<file path="src/rtl/tri_lcb_seq_pkg.sv">
// Shared definitions for the tri_lcb_seq local clock-control sequencer:
// FSM state encoding and the minimum hold-stage count.
package tri_lcb_seq_pkg;

  // 3-bit binary state encoding
  localparam logic [2:0] POR_HOLD   = 3'd0;
  localparam logic [2:0] FUNC       = 3'd1;
  localparam logic [2:0] HOLD_ENTER = 3'd2;
  localparam logic [2:0] SHIFT      = 3'd3;
  localparam logic [2:0] HOLD_EXIT  = 3'd4;

  typedef enum logic [2:0] {
    StPorHold   = POR_HOLD,
    StFunc      = FUNC,
    StHoldEnter = HOLD_ENTER,
    StShift     = SHIFT,
    StHoldExit  = HOLD_EXIT
  } state_e;

  // thold_b must be held low for at least one cycle on every hold entry/exit
  localparam int unsigned THOLD_STAGES_MIN = 1;

  function automatic int unsigned clamp_stages(input int unsigned stages);
    return (stages < THOLD_STAGES_MIN) ? THOLD_STAGES_MIN : stages;
  endfunction

endpackage

</file>
<file path="src/rtl/tri_lcb_seq_if.sv">
// Requester/sequencer bundle for tri_lcb_seq. The master side (requesters)
// asks for bank writes and scan sessions; the slave side (sequencer) drives
// the LCB controls. Optional macro TRI_LCB_SEQ_ABORT_EN adds scan_abort and
// scan_aborted.
interface tri_lcb_seq_if #(
  parameter int unsigned NBANK      = 4,
  parameter int unsigned SCAN_CNT_W = 10
) ();

  logic [NBANK-1:0]      bank_wr_req;
  logic                  scan_req;
  logic [SCAN_CNT_W-1:0] scan_len;
  logic [NBANK-1:0]      act;
  logic                  thold_b;
  logic                  sg;
  logic                  force_t;
  logic                  d_mode;
  logic                  scan_busy;
  logic                  scan_done;
`ifdef TRI_LCB_SEQ_ABORT_EN
  logic                  scan_abort;
  logic                  scan_aborted;
`endif

  modport master (
    output bank_wr_req,
    output scan_req,
    output scan_len,
`ifdef TRI_LCB_SEQ_ABORT_EN
    output scan_abort,
    input  scan_aborted,
`endif
    input  act,
    input  thold_b,
    input  sg,
    input  force_t,
    input  d_mode,
    input  scan_busy,
    input  scan_done
  );

  modport slave (
    input  bank_wr_req,
    input  scan_req,
    input  scan_len,
`ifdef TRI_LCB_SEQ_ABORT_EN
    input  scan_abort,
    output scan_aborted,
`endif
    output act,
    output thold_b,
    output sg,
    output force_t,
    output d_mode,
    output scan_busy,
    output scan_done
  );

endinterface

</file>
<file path="src/rtl/tri_lcb_seq_act_timer.sv">
// Per-bank act generator: an idle counter that keeps act high for IDLE_CYC
// cycles after the last write request. Counter is cleared whenever cnt_en
// is low so a bank never carries stale idle time across a scan session.
module tri_lcb_seq_act_timer #(
  parameter int unsigned IDLE_CYC = 3
) (
  input  logic clk,
  input  logic rst,
  input  logic wr_req,
  input  logic act_en,
  input  logic cnt_en,
  output logic act
);

  localparam int unsigned CntW = (IDLE_CYC > 0) ? $clog2(IDLE_CYC + 1) : 1;

  logic [CntW-1:0] cnt_q, cnt_d;

  // Idle counter next state: reload on request, saturating decrement otherwise
  always_comb begin
    cnt_d = '0;
    if (cnt_en) begin
      if (wr_req) begin
        cnt_d = CntW'(IDLE_CYC);
      end else if (cnt_q != '0) begin
        cnt_d = cnt_q - CntW'(1);
      end
    end
  end

  // Idle counter register
  always_ff @(posedge clk or posedge rst) begin
    if (rst) begin
      cnt_q <= '0;
    end else begin
      cnt_q <= cnt_d;
    end
  end

  // act follows the request immediately and stretches while idle time remains
  always_comb begin
    act = act_en & (wr_req | (cnt_q != '0));
  end

endmodule

</file>
<file path="src/rtl/tri_lcb_seq.sv">
// Local clock-control sequencer for a group of NBANK latch banks. Runs the
// functional -> hold -> scan-shift -> hold -> functional handshake and
// produces per-bank act plus shared thold_b/sg/force_t/d_mode.
// Optional macro TRI_LCB_SEQ_ABORT_EN enables scan_abort/scan_aborted.
module tri_lcb_seq
  import tri_lcb_seq_pkg::*;
#(
  parameter int unsigned NBANK        = 4,
  parameter int unsigned SCAN_CNT_W   = 10,
  parameter int unsigned THOLD_STAGES = 2,
  parameter int unsigned IDLE_CYC     = 3
) (
  input logic          clk,
  input logic          rst,
  tri_lcb_seq_if.slave bus
);

  localparam int unsigned StgN = clamp_stages(THOLD_STAGES);
  localparam int unsigned StgW = (StgN > 1) ? $clog2(StgN) : 1;

  state_e                state_q, state_d;
  logic [StgW-1:0]       stg_cnt_q, stg_cnt_d;
  logic [SCAN_CNT_W-1:0] shift_cnt_q, shift_cnt_d;
  logic                  in_hold;
  logic                  stg_done;
  logic                  shift_last;
  logic                  accept;
  logic                  abort_take;

  logic thold_b_q, thold_b_d;
  logic sg_q, sg_d;
  logic force_t_q, force_t_d;
  logic d_mode_q, d_mode_d;
  logic scan_busy_q, scan_busy_d;
  logic scan_done_q, scan_done_d;

  logic [NBANK-1:0] act_w;
  logic             act_en;
  logic             cnt_en;

  assign in_hold    = (state_q == StPorHold) | (state_q == StHoldEnter) |
                      (state_q == StHoldExit);
  assign stg_done   = (stg_cnt_q == StgW'(StgN - 1));
  assign shift_last = (shift_cnt_q == SCAN_CNT_W'(1));
  assign accept     = (state_q == StFunc) & bus.scan_req;

`ifdef TRI_LCB_SEQ_ABORT_EN
  assign abort_take = (state_q == StShift) & bus.scan_abort;
`else
  assign abort_take = 1'b0;
`endif

  // State register
  always_ff @(posedge clk or posedge rst) begin
    if (rst) begin
      state_q <= StPorHold;
    end else begin
      state_q <= state_d;
    end
  end

  // Next-state logic
  always_comb begin
    state_d = state_q;
    unique case (state_q)
      StPorHold: begin
        if (stg_done) state_d = StFunc;
      end
      StFunc: begin
        if (bus.scan_req) state_d = StHoldEnter;
      end
      StHoldEnter: begin
        if (stg_done) state_d = (shift_cnt_q == '0) ? StHoldExit : StShift;
      end
      StShift: begin
        if (shift_last || abort_take) state_d = StHoldExit;
      end
      StHoldExit: begin
        if (stg_done) state_d = StFunc;
      end
      default: state_d = StPorHold;
    endcase
  end

  // Hold-stage and shift-length counters
  always_comb begin
    stg_cnt_d = '0;
    if (in_hold && !stg_done) begin
      stg_cnt_d = stg_cnt_q + StgW'(1);
    end

    shift_cnt_d = shift_cnt_q;
    if (accept) begin
      shift_cnt_d = bus.scan_len;
    end else if (state_q == StShift) begin
      // clear on exit so an aborted session leaves nothing behind
      shift_cnt_d = (state_d == StShift) ? shift_cnt_q - SCAN_CNT_W'(1) : '0;
    end
  end

  // Counter registers
  always_ff @(posedge clk or posedge rst) begin
    if (rst) begin
      stg_cnt_q   <= '0;
      shift_cnt_q <= '0;
    end else begin
      stg_cnt_q   <= stg_cnt_d;
      shift_cnt_q <= shift_cnt_d;
    end
  end

  // Output decode from next state so the registered outputs line up with state
  always_comb begin
    thold_b_d   = (state_d == StFunc) | (state_d == StShift);
    sg_d        = (state_d == StShift);
    force_t_d   = (state_d == StShift);
    d_mode_d    = (state_d == StShift);
    scan_busy_d = (state_d != StFunc);
    scan_done_d = (state_q == StHoldExit) & (state_d == StFunc);
  end

  // Registered outputs
  always_ff @(posedge clk or posedge rst) begin
    if (rst) begin
      thold_b_q   <= 1'b0;
      sg_q        <= 1'b0;
      force_t_q   <= 1'b0;
      d_mode_q    <= 1'b0;
      scan_busy_q <= 1'b1;
      scan_done_q <= 1'b0;
    end else begin
      thold_b_q   <= thold_b_d;
      sg_q        <= sg_d;
      force_t_q   <= force_t_d;
      d_mode_q    <= d_mode_d;
      scan_busy_q <= scan_busy_d;
      scan_done_q <= scan_done_d;
    end
  end

`ifdef TRI_LCB_SEQ_ABORT_EN
  logic scan_aborted_q, scan_aborted_d;

  // Abort flag: set when SHIFT is cut short, held until the next session starts
  always_comb begin
    scan_aborted_d = scan_aborted_q;
    if (accept) begin
      scan_aborted_d = 1'b0;
    end else if (abort_take) begin
      scan_aborted_d = 1'b1;
    end
  end

  // Abort flag register
  always_ff @(posedge clk or posedge rst) begin
    if (rst) begin
      scan_aborted_q <= 1'b0;
    end else begin
      scan_aborted_q <= scan_aborted_d;
    end
  end

  assign bus.scan_aborted = scan_aborted_q;
`endif

  // Counters only run while staying in FUNC; a scan accept clears them
  assign act_en = (state_q == StFunc);
  assign cnt_en = act_en & (state_d == StFunc);

  for (genvar i = 0; i < NBANK; i++) begin : g_bank
    tri_lcb_seq_act_timer #(
      .IDLE_CYC(IDLE_CYC)
    ) u_act_timer (
      .clk   (clk),
      .rst   (rst),
      .wr_req(bus.bank_wr_req[i]),
      .act_en(act_en),
      .cnt_en(cnt_en),
      .act   (act_w[i])
    );
  end

  assign bus.act       = act_w;
  assign bus.thold_b   = thold_b_q;
  assign bus.sg        = sg_q;
  assign bus.force_t   = force_t_q;
  assign bus.d_mode    = d_mode_q;
  assign bus.scan_busy = scan_busy_q;
  assign bus.scan_done = scan_done_q;

endmodule

</file>
<file path="src/flat_wrapper.sv">
// flat-port wrapper written by rule: the top's interface ports become plain ports
module tri_lcb_seq_flat import tri_lcb_seq_pkg::*;
#(
  parameter int unsigned NBANK        = 4,
  parameter int unsigned SCAN_CNT_W   = 10,
  parameter int unsigned THOLD_STAGES = 2,
  parameter int unsigned IDLE_CYC     = 3
)
  (clk, rst, bus_bank_wr_req, bus_scan_req, bus_scan_len, bus_act, bus_thold_b, bus_sg, bus_force_t, bus_d_mode, bus_scan_busy, bus_scan_done);
  tri_lcb_seq_if #(.NBANK(NBANK), .SCAN_CNT_W(SCAN_CNT_W)) bus_i ();
  input logic clk;
  input logic rst;
  input wire logic [$bits(bus_i.bank_wr_req)-1:0] bus_bank_wr_req;
  input wire logic [$bits(bus_i.scan_req)-1:0] bus_scan_req;
  input wire logic [$bits(bus_i.scan_len)-1:0] bus_scan_len;
  output wire logic [$bits(bus_i.act)-1:0] bus_act;
  output wire logic [$bits(bus_i.thold_b)-1:0] bus_thold_b;
  output wire logic [$bits(bus_i.sg)-1:0] bus_sg;
  output wire logic [$bits(bus_i.force_t)-1:0] bus_force_t;
  output wire logic [$bits(bus_i.d_mode)-1:0] bus_d_mode;
  output wire logic [$bits(bus_i.scan_busy)-1:0] bus_scan_busy;
  output wire logic [$bits(bus_i.scan_done)-1:0] bus_scan_done;
  assign bus_i.bank_wr_req = bus_bank_wr_req;
  assign bus_i.scan_req = bus_scan_req;
  assign bus_i.scan_len = bus_scan_len;
  assign bus_act = bus_i.act;
  assign bus_thold_b = bus_i.thold_b;
  assign bus_sg = bus_i.sg;
  assign bus_force_t = bus_i.force_t;
  assign bus_d_mode = bus_i.d_mode;
  assign bus_scan_busy = bus_i.scan_busy;
  assign bus_scan_done = bus_i.scan_done;
  tri_lcb_seq #(.NBANK(NBANK), .SCAN_CNT_W(SCAN_CNT_W), .THOLD_STAGES(THOLD_STAGES), .IDLE_CYC(IDLE_CYC)) u_core (.clk(clk), .rst(rst), .bus(bus_i));
endmodule
</file>
<file path="config.mk">
export PLATFORM = ihp-sg13g2
export DESIGN_NAME = tri_lcb_seq_flat
export DESIGN_NICKNAME = d
export VERILOG_FILES = /design/src/rtl/tri_lcb_seq_pkg.sv /design/src/rtl/tri_lcb_seq_if.sv /design/src/rtl/tri_lcb_seq_act_timer.sv /design/src/rtl/tri_lcb_seq.sv /design/src/flat_wrapper.sv
export SDC_FILE = /design/constraint.sdc
export NUM_CORES = 1
export LEC_CHECK = 0
export ABC_AREA = 1
export BUFFER_PORTS_ARGS = -buffer_cell sg13g2_buf_4
export CAP_MARGIN = 25
export CORE_MARGIN = 22
export CORE_UTILIZATION = 58
export DETAILED_ROUTE_END_ITERATION = 8
export PLACE_DENSITY_LB_ADDON = 0.1
export RECOVER_POWER = 50
export SLEW_MARGIN = 20
export SYNTH_ARGS = -nofsm -noshare
export SYNTH_HDL_FRONTEND = slang
export SYNTH_SLANG_ARGS = --single-unit
</file>
<file path="constraint.sdc">
create_clock -name clk -period 1.5 [get_ports clk]
set_input_delay 0.15 -clock clk [delete_from_list [all_inputs] [get_ports clk]]
set_output_delay 0.15 -clock clk [all_outputs]
set_load 0.05 [all_outputs]
</file>
* Yosys cells after proc, flatten, opt, wreduce, memory -nomap -nowiden
Index checks and enable logic that the tools add are counted.
Cells by class: bitwise gates (word level) 14, add/subtract/negate cells 6, reduce and logical (&&, ||, !) cells 10, equality and inequality tests 8, multiplexer cells 22
Operator list (number):
- two-way mux 10 bit | 3
- two-way mux 2 bit | 12
- two-way mux 3 bit | 5
- one-hot mux 3 bit (4 select lines) | 1
- equality test 10 x 1 -> 1 bit, second input constant | 1
- logical NOT 10 bit | 1
- nonzero test 2 bit | 5
- subtractor 10 x 1 -> 10 bit, second input constant | 1
- equality test 3 x 2 -> 1 bit, second input constant | 3
- subtractor 2 x 1 -> 2 bit, second input constant | 4
- bitwise AND 1 bit | 7
- bitwise OR 1 bit | 7
- equality test 3 x 1 -> 1 bit, second input constant | 2
- equality test 3 bit, second input constant | 1
- logical NOT 3 bit | 1
- != test 3 x 1 -> 1 bit, second input constant | 1
- OR reduction 2 bit | 1
- adder 1 bit, second input constant | 1
- logical AND 1 bit | 1
- logical NOT 1 bit | 1
- two-way mux 1 bit | 1
Word-level totals: register bits after elaboration 26, word-level logic and storage cells 71

* Depth between registers and ports, before layout
Gate-level depths: netlist of run 1.
depth in word-level cells 8, gate-level depth with buffers 8, gate-level depth less buffers 8

* Cells and area by module
A second synthesis of run 1 with hierarchy kept.
Unflattened totals: cells, all modules 182, area, all modules 2545.2 µm²
By module, submodules not included:
- tri_lcb_seq | instances 1, seq. area each 832.8 µm², area each 1848.5 µm², cells each 134
- tri_lcb_seq_act_timer | instances 4, seq. area each 98.0 µm², area each 174.2 µm², cells each 12

* Worst setup path before layout of run 1
OpenSTA, ideal clock, no wires.
path type reg-to-reg, from register u_core.bus.thold_b (netlist name), to register u_core.shift_cnt_q[0], arrival time 0.939 ns, clock period less this slack 1.056 ns, data required time 1.382 ns, path buffers 1, slack 0.444 ns, library setup time 0.118 ns, stages on the path, launching flop included 8, cell sequence dfrbpq_1 inv_1 nor3_1 inv_1 a21oi_1 buf_2 nand2b_1 nand2_1
RTL lines:
- to (signal assigned) | line tri_lcb_seq.sv:108 | shift_cnt_q <= shift_cnt_d;
- to (decl) | line tri_lcb_seq.sv:23 | logic [SCAN_CNT_W-1:0] shift_cnt_q, shift_cnt_d;

* Final worst setup path of run 1
from register u_core.state_q[2], to register u_core.shift_cnt_q[5]
On the way: longest elaborated chain between the ends 7
Ends and longest elaborated chain:
- from (decl) | line tri_lcb_seq.sv:21 | state_e state_q, state_d;
- from (signal assigned) | line tri_lcb_seq.sv:56 | state_q <= StPorHold;
- from (signal assigned) | line tri_lcb_seq.sv:58 | state_q <= state_d;
- equality test 3 bit / logical NOT 3 bit (equally long branches) | line tri_lcb_seq.sv:65 | unique case (state_q)
- OR reduction 2 bit (no line)
- one-hot mux 3 bit (4 select lines) | line tri_lcb_seq.sv:65
- equality test 3 x 2 -> 1 bit | line tri_lcb_seq.sv:97 | shift_cnt_d = (state_d == StShift) ? shift_cnt_q - SCAN_CNT_W'(1) : '0;
- two-way mux 10 bit | line tri_lcb_seq.sv:97
- two-way mux 10 bit | line tri_lcb_seq.sv:95 | end else if (state_q == StShift) begin
- two-way mux 10 bit | line tri_lcb_seq.sv:93 | if (accept) begin
Several ways; a longest one is shown, not always the timed one. The select of a mux whose other input is x is not followed. A chain may end at the register's enable or synchronous reset.

==> metrics.yaml, run 1 <==
sta:
  finalHoldViolCount: 0
  worst_pin_slew_ns: 0.245
  tns_ns: 0
  maxSlewHeadroom: 0.902
  setup_viol: 0
  fin_crit_ns: 1.16
  finalClockSkew_ns: 0.00943
  drv_slew: 0
  fin_crit_sh: 0.774
  rsz0062_at_grt: "false"
  drv_fanout: 0
  fmax_ghz: 0.862
cells_and_area:
  final_common_cell: "nand2_1"
  layout_common_cells: "nand2_1, dfrbpq_1, inv_1"
  multi_input_area_um2: 916
  drive_gt1_frac: 0.161
  final_nets: 208
  regArea_um2: 1220
  fill_cells: 180
  area_growth_pct: 16.9
  num_antenna_cells: 0
placed_design:
  gp_congestion: 0.489
  dpl.hpwl_mm: 3.19
  io_buffers: 26
power_and_ir_drop:
  pwr-share-seq: 0.769
  peakVddDrop_uv: 2440
  clkPwrFrac: 0.195
  power_density_nw_per_um2: 408
  p_sw_w: 0.000160
  power_w: 0.00111
  swShare: 0.144
  p_leak_nw: 83.1
  p_comb_frac: 0.036
  p_int_w: 0.000950
clock_tree:
  cts_max_path_buffers: 2
  path_clk_slew_ns: 0.08
  clock_sinks: 25
  cts_made_buffers: 5
  cts_setup_buffers: 0
  ctsHoldBuffers: 0
  cts-root-buf: "buf_2"
  htree_levels: 2
  cts_tree: "built"
  clk_latency_ns: 0.20
  cts.repair.resized: 0
setup_path:
  critical_path_arrival_ns: 1.26
  cp.required_ns: 1.60
  worstSetupEndpointType: "flip-flop"
  critPathMaxStageDelay_ns: 0.25
  startpoint_type: "flip-flop"
  crit_chain: "nand3b_1 > nor2b_2 > nor2_2 > buf_1 > a22oi_1 > nand2_1"
  path_max_fanout: 6
  criticalPathCategory: "flip-flop to flip-flop"
  cpMaxStageDelayCell: "nand3b_1"
global_routing:
  grt_pass1_wl_mm: 6.42
  overflow: 0
  grt_usage: 0.0519
  grt_max_degree: 9
  grt_pass1_vias: 1083
  antenna_found_initial: 0
floorplan:
  die_w_um: 107
  initial_utilization: 0.611
  die-area_um2: 11500
  core_um2: 3800
  dieHeight_um: 107
  core.rowCount: 16
  taps: 0
  ios: 27
flow_run:
  drv_cap: 0
logic_synthesis:
  yosysWarnings: 1
  synth_compound_area_frac: 0.105
  syn_nets: 176
  ys_seq_area_frac: 0.527
  synthMuxAreaShare: 0
  ys_ff_latch: 25
  synthCells: 159
  syn-cell-area_um2: 2320
  syn_avg_cell_area_um2: 14.6
  yosys.cell_types.count: 21
  synthSimpleGateAreaFrac: 0.276
  synth_xor_area_frac: 0.0125
  synth_comb_area_leader: "simple AND/OR/NAND/NOR gates"
route:
  drt-total-wl_mm: 3.96
  viasPerCell: 5.71
  dr.first_iter.drc_count: 46
  drtAntennaViolNets: 0
  drt_first_pass_iters: 4
  drc_errors: 0
  num_vias: 1097
  drt-wirelength-per-cell_um: 20.6
outcome:
  status: "finished clean"
min_path:
  hold_class: "input pin to flip-flop"
[kinds of logic (layout without fill, tap and decap cells)]
family | Yosys count | in the layout
AND/OR/NAND/NOR | 78 | 78
buffers and inverters | 29 | 62
AO/OA/AOI/OAI | 25 | 25
flip-flops | 25 | 25
XOR/XNOR | 2 | 2
[flip-flops by register name, summed over array words and instances (netlist names)]
name / count
u_core.bus.scan_busy: 1
u_core.bus.scan_done: 1
u_core.bus.sg: 1
u_core.bus.thold_b: 1
u_core.g_bank.u_act_timer.cnt_q: 8
u_core.shift_cnt_q: 10
u_core.state_q: 2
u_core.stg_cnt_q: 1
[per-stage QoR]
stage                     cell area [µm²]  cells   util  setup WS [ns]  hold WS (ns)
after global routing                 2720    192  0.715          0.228        0.0907
final                                2720    192  0.715          0.340         0.112
after floorplan                      2320    159      -          0.444         0.250
after detailed placement             2690    184  0.706          0.354         0.314
after global placement               2690    184  0.706          0.393         0.299
after CTS                            2750    192  0.722          0.346         0.110
[worst max-delay path: cells and delay by family, from the launching register on]
kind                   cells  cell delay [ns]
DFF                        1             0.24
AOI/OAI and AO/OA          1             0.10
buffers and inverters      1             0.15
and+or+nand+nor            4             0.57
[routing by layer]
metal / GRT usage / vias up / routed length, µm
Metal1: - / 591 / -
Metal2: 0.137 / 480 / 2150
Metal3: 0.0783 / 26 / 1720
Metal4: 0 / 0 / 91
Metal5: 0 / - / 0
[power by group through the flow]
stage,registers [W],logic (W),clock network [W]
final,0.000853,0.0000401,0.000216
after global routing,0.000851,0.0000441,0.000246
after CTS,0.000853,0.0000405,0.000221
after floorplan,0.000872,0.0000107,0
after detailed placement,0.000872,0.0000402,0
after global placement,0.000872,0.0000390,0
[synthesized netlist by cell type]
master | n | area share
a21oi_1 | 11 | 0.043
a22oi_1 | 10 | 0.047
and2_1 | 3 | 0.012
buf_1 | 6 | 0.019
buf_2 | 1 | 0.0039
buf_4 | 1 | 0.0062
dfrbpq_1 | 25 | 0.53
inv_1 | 20 | 0.047
inv_2 | 1 | 0.0031
nand2_1 | 27 | 0.084
nand2_2 | 1 | 0.0047
nand2b_1 | 10 | 0.039
nand3_1 | 7 | 0.027
nand3b_1 | 1 | 0.0055
nor2_1 | 16 | 0.050
nor2_2 | 2 | 0.0094
nor2b_1 | 2 | 0.0078
nor2b_2 | 1 | 0.0055
nor3_1 | 8 | 0.031
o21ai_1 | 4 | 0.016
xnor2_1 | 2 | 0.012
[path summary, 6_finish.rpt]
path	startpoint	end	slack, ns	cells past startpoint
worst max-delay path	u_core.state_q[2]	u_core.shift_cnt_q[5]	0.34	6
worst min-delay path	bus_bank_wr_req[0]	u_core.g_bank[0].u_act_timer.cnt_q[1]	0.11	3
worst max register to register	u_core.state_q[2]	u_core.shift_cnt_q[5]	0.34	6
worst min register to register	u_core.g_bank[1].u_act_timer.cnt_q[1]	u_core.g_bank[1].u_act_timer.cnt_q[0]	0.34	2
max in group asynchronous	rst	u_core.bus.sg	0.79	3
min in group asynchronous	rst	u_core.g_bank[1].u_act_timer.cnt_q[1]	0.42	2
[cell type report]
type	count	area share
clock buffer	5	0.0167
clock inverter	3	0.00601
inverter	21	0.0427
multi-input combinational	105	0.337
sequential	25	0.451
timing repair buffer	33	0.147
No activity file was read; power rests on OpenSTA's default activity.
==> run 2: changes to the inputs <==
Settings changed: CORE_UTILIZATION 58 to 49.
Clock period 1.5 ns to 1 ns, I/O delays scaled along.
==> run 2 against run 1 <==
  * Sequential share of layout area is 2.6 points lower
  * Worst hold slack worse by 0.056 ns
  * Global-route usage down 0.58 points
  * Power rose by 50%
  * Count of clock-buffer cells in the layout is the same
  * Core utilization decreased by 9.1 points
  * Sequential cell count unchanged
  * Clock power is 48% higher
  * Maximum frequency up 23%
  * Sequential power is 50% higher
  * Largest power group unchanged
  * Clock skew grew 0.0048 ns
==> metrics.yaml, run 2 (synthesis results as in run 1) <==
sta:
  fin_crit_ns: 0.944  # -0.217 ns
  drv_fanout: 0  # unchanged
  drv_slew: 0  # unchanged
  setup_viol: 0  # unchanged
  worst_pin_slew_ns: 0.221  # -0.0235 ns
  finalHoldViolCount: 0  # unchanged
  rsz0062_at_grt: "true"
  fin_crit_sh: 0.944  # +0.170
  fmax_ghz: 1.06  # +23%
  tns_ns: 0  # unchanged
  maxSlewHeadroom: 0.912  # +0.00935
  finalClockSkew_ns: 0.0142  # +0.00480 ns
  hold_ws_ns: 0.0551  # -0.0565 ns
placed_design:
  io_buffers: 26  # unchanged
  placed_area_um2: 2730  # +1.8%
  dpl.hpwl_mm: 3.07  # -3.8%
  gp_congestion: 0.483  # -1.2%
  place_inst: 190  # +3.3%
global_routing:
  grt_pass1_wl_mm: 6.44  # +0.22%
  overflow: 0  # unchanged
  antenna_found_initial: 0  # unchanged
  grt_max_degree: 9  # unchanged
  grt_pass1_vias: 1137  # +5.0%
  grt_usage: 0.0460  # -0.00585
cells_and_area:
  fill_cells: 260  # +44%
  final_area_um2: 2910  # +7.1%
  reg_top3: "u_core.shift_cnt_q (10), u_core.g_bank.u_act_timer.cnt_q (8), u_core.state_q (2)"
  drive_gt1_frac: 0.274  # +0.112
  top_register: "u_core.shift_cnt_q"
  largest_register_ffs: 10  # unchanged
  final_nets: 217  # +4.3%
  layout_common_cells: "nand2_1, inv_1, buf_4"
  final_cells: 201  # +4.7%
  num_antenna_cells: 0  # unchanged
  area_growth_pct: 25.3
  final_common_cell: "nand2_1"
outcome:
  status: "finished clean"
setup_path:
  crit_chain: "nor2_1 > nand2_2 > nor2_2 > nand2b_1 > nand2_1 > nand3_1"
  criticalPathCategory: "flip-flop to flip-flop"
  timing.rr.end: "u_core.bus.thold_b"
  cp.required_ns: 1.08  # -0.52 ns
  crit_path_end: "u_core.bus.thold_b"
  critical_path_arrival_ns: 1.02  # -0.24 ns
  path_max_fanout: 6  # unchanged
  reg2reg_slack_ns: 0.06  # -0.28 ns
  cp.depth: 6  # unchanged
  critPathTopFamily: "simple AND/OR/NAND/NOR gates"
  worstSetupEndpointType: "flip-flop"
  crit_buf_inv: 0  # -1
  cp-startpoint: "u_core.shift_cnt_q[0]"
  rr_startpoint: "u_core.shift_cnt_q[0]"
  worstRegToRegCells: 6  # unchanged
  cpMaxStageDelayCell: "dfrbpq_2"
  startpoint_type: "flip-flop"
  critPathMaxStageDelay_ns: 0.23  # -0.02 ns
clock_tree:
  clk_latency_ns: 0.21  # about the same
  cts-root-buf: "buf_2"
  ctsHoldBuffers: 0  # unchanged
  clock_sinks: 25  # unchanged
  cts_max_path_buffers: 2  # unchanged
  cts_made_buffers: 5  # unchanged
  cts_tree: "built"
  htree_levels: 2  # unchanged
  path_clk_slew_ns: 0.08  # about the same
floorplan:
  core_um2: 4670  # +23%
  dieHeight_um: 113  # +5.2%
  die_w_um: 113  # +5.2%
  taps: 0  # unchanged
  core.rowCount: 18  # +2
  die-area_um2: 12700  # +11%
  initial_utilization: 0.498  # -0.113
  ios: 27  # unchanged
route:
  num_vias: 1085  # -1.1%
  drt-total-wl_mm: 3.91  # -1.3%
  drc_errors: 0  # unchanged
  drt-wirelength-per-cell_um: 19.4  # -5.8%
  dr.first_iter.drc_count: 53  # +15%
  viasPerCell: 5.40  # -5.5%
  drtAntennaViolNets: 0  # unchanged
  drt_first_pass_iters: 4  # unchanged
power_and_ir_drop:
  p_leak_nw: 125  # +50%
  power_density_nw_per_um2: 571  # +40%
  peakVddDrop_uv: 4130  # +69%
  power_w: 0.00166  # +50%
flow_run:
  drv_cap: 0  # unchanged
min_path:
  hold_class: "input pin to flip-flop"
## run 2: changes by cell type in the layout (fill, tap and decap cells not counted), moves of 3 or more
cell / change
buf_2: +3
nor2_1: -5
nor2_2: +5
buf_8: +4
dfrbpq_1: -7
dfrbpq_2: +7
## run 2: report_power, final
part | switching (W) | total, W | internal [W]
registers | 0 | 0.00128 | 0.00128
clock network | 0.000209 | 0.000319 | 0.000110
logic | 0.0000253 | 0.0000605 | 0.0000352
total | 0.000234 | 0.00166 | 0.00143
## run 2: layout make-up
cell class	instances	area (µm²)	share of cell area
sequential	25	1240	0.425
inverter	21	116	0.0399
clock inverter	3	16.3	0.00561
timing repair buffer	42	543	0.186
multi-input combinational	105	954	0.328
clock buffer	5	45.4	0.0156
## run 2: worst min path at each step
stage	from	to	slack [ns]	cells past startpoint
finish	bus_bank_wr_req[2]	u_core.g_bank[2].u_act_timer.cnt_q[1]	0.06	3
global route	bus_bank_wr_req[1]	u_core.g_bank[1].u_act_timer.cnt_q[1]	0.04	3
CTS	bus_bank_wr_req[2]	u_core.g_bank[2].u_act_timer.cnt_q[1]	0.05	3
detailed placement	bus_bank_wr_req[1]	u_core.g_bank[1].u_act_timer.cnt_q[1]	0.28	3
global placement	bus_bank_wr_req[1]	u_core.g_bank[1].u_act_timer.cnt_q[1]	0.27	3
floorplan	bus_bank_wr_req[0]	u_core.g_bank[0].u_act_timer.cnt_q[1]	0.20	2
## run 2: stage by stage
step,setup slack (ns),utilization
floorplan,0.0379,-
global placement,0.0580,0.585
detailed placement,0.0409,0.585
CTS,0.00815,0.601
global route,-0.0206,0.624
finish,0.0564,0.624
## run 2: worst min-delay path, stage by stage
cell and delay, ns:
buf_4 0.06, a21oi_1 0.04, nor2_1 0.04
## run 2: metal layers
metal | GRT usage | routed length [µm] | vias up
Metal1 | - | - | 606
Metal2 | 0.120 | 2150 | 467
Metal3 | 0.0710 | 1660 | 12
Metal4 | 0 | 97 | 0
Metal5 | 0 | 0 | -
## run 2: timing repair
action,4_1_cts,5_1_grt
setup buffers,1,2
pin swaps,0,2
setup endpoints to repair,4,18
resized for setup,1,21
endpoints found under the hold margin,0,0
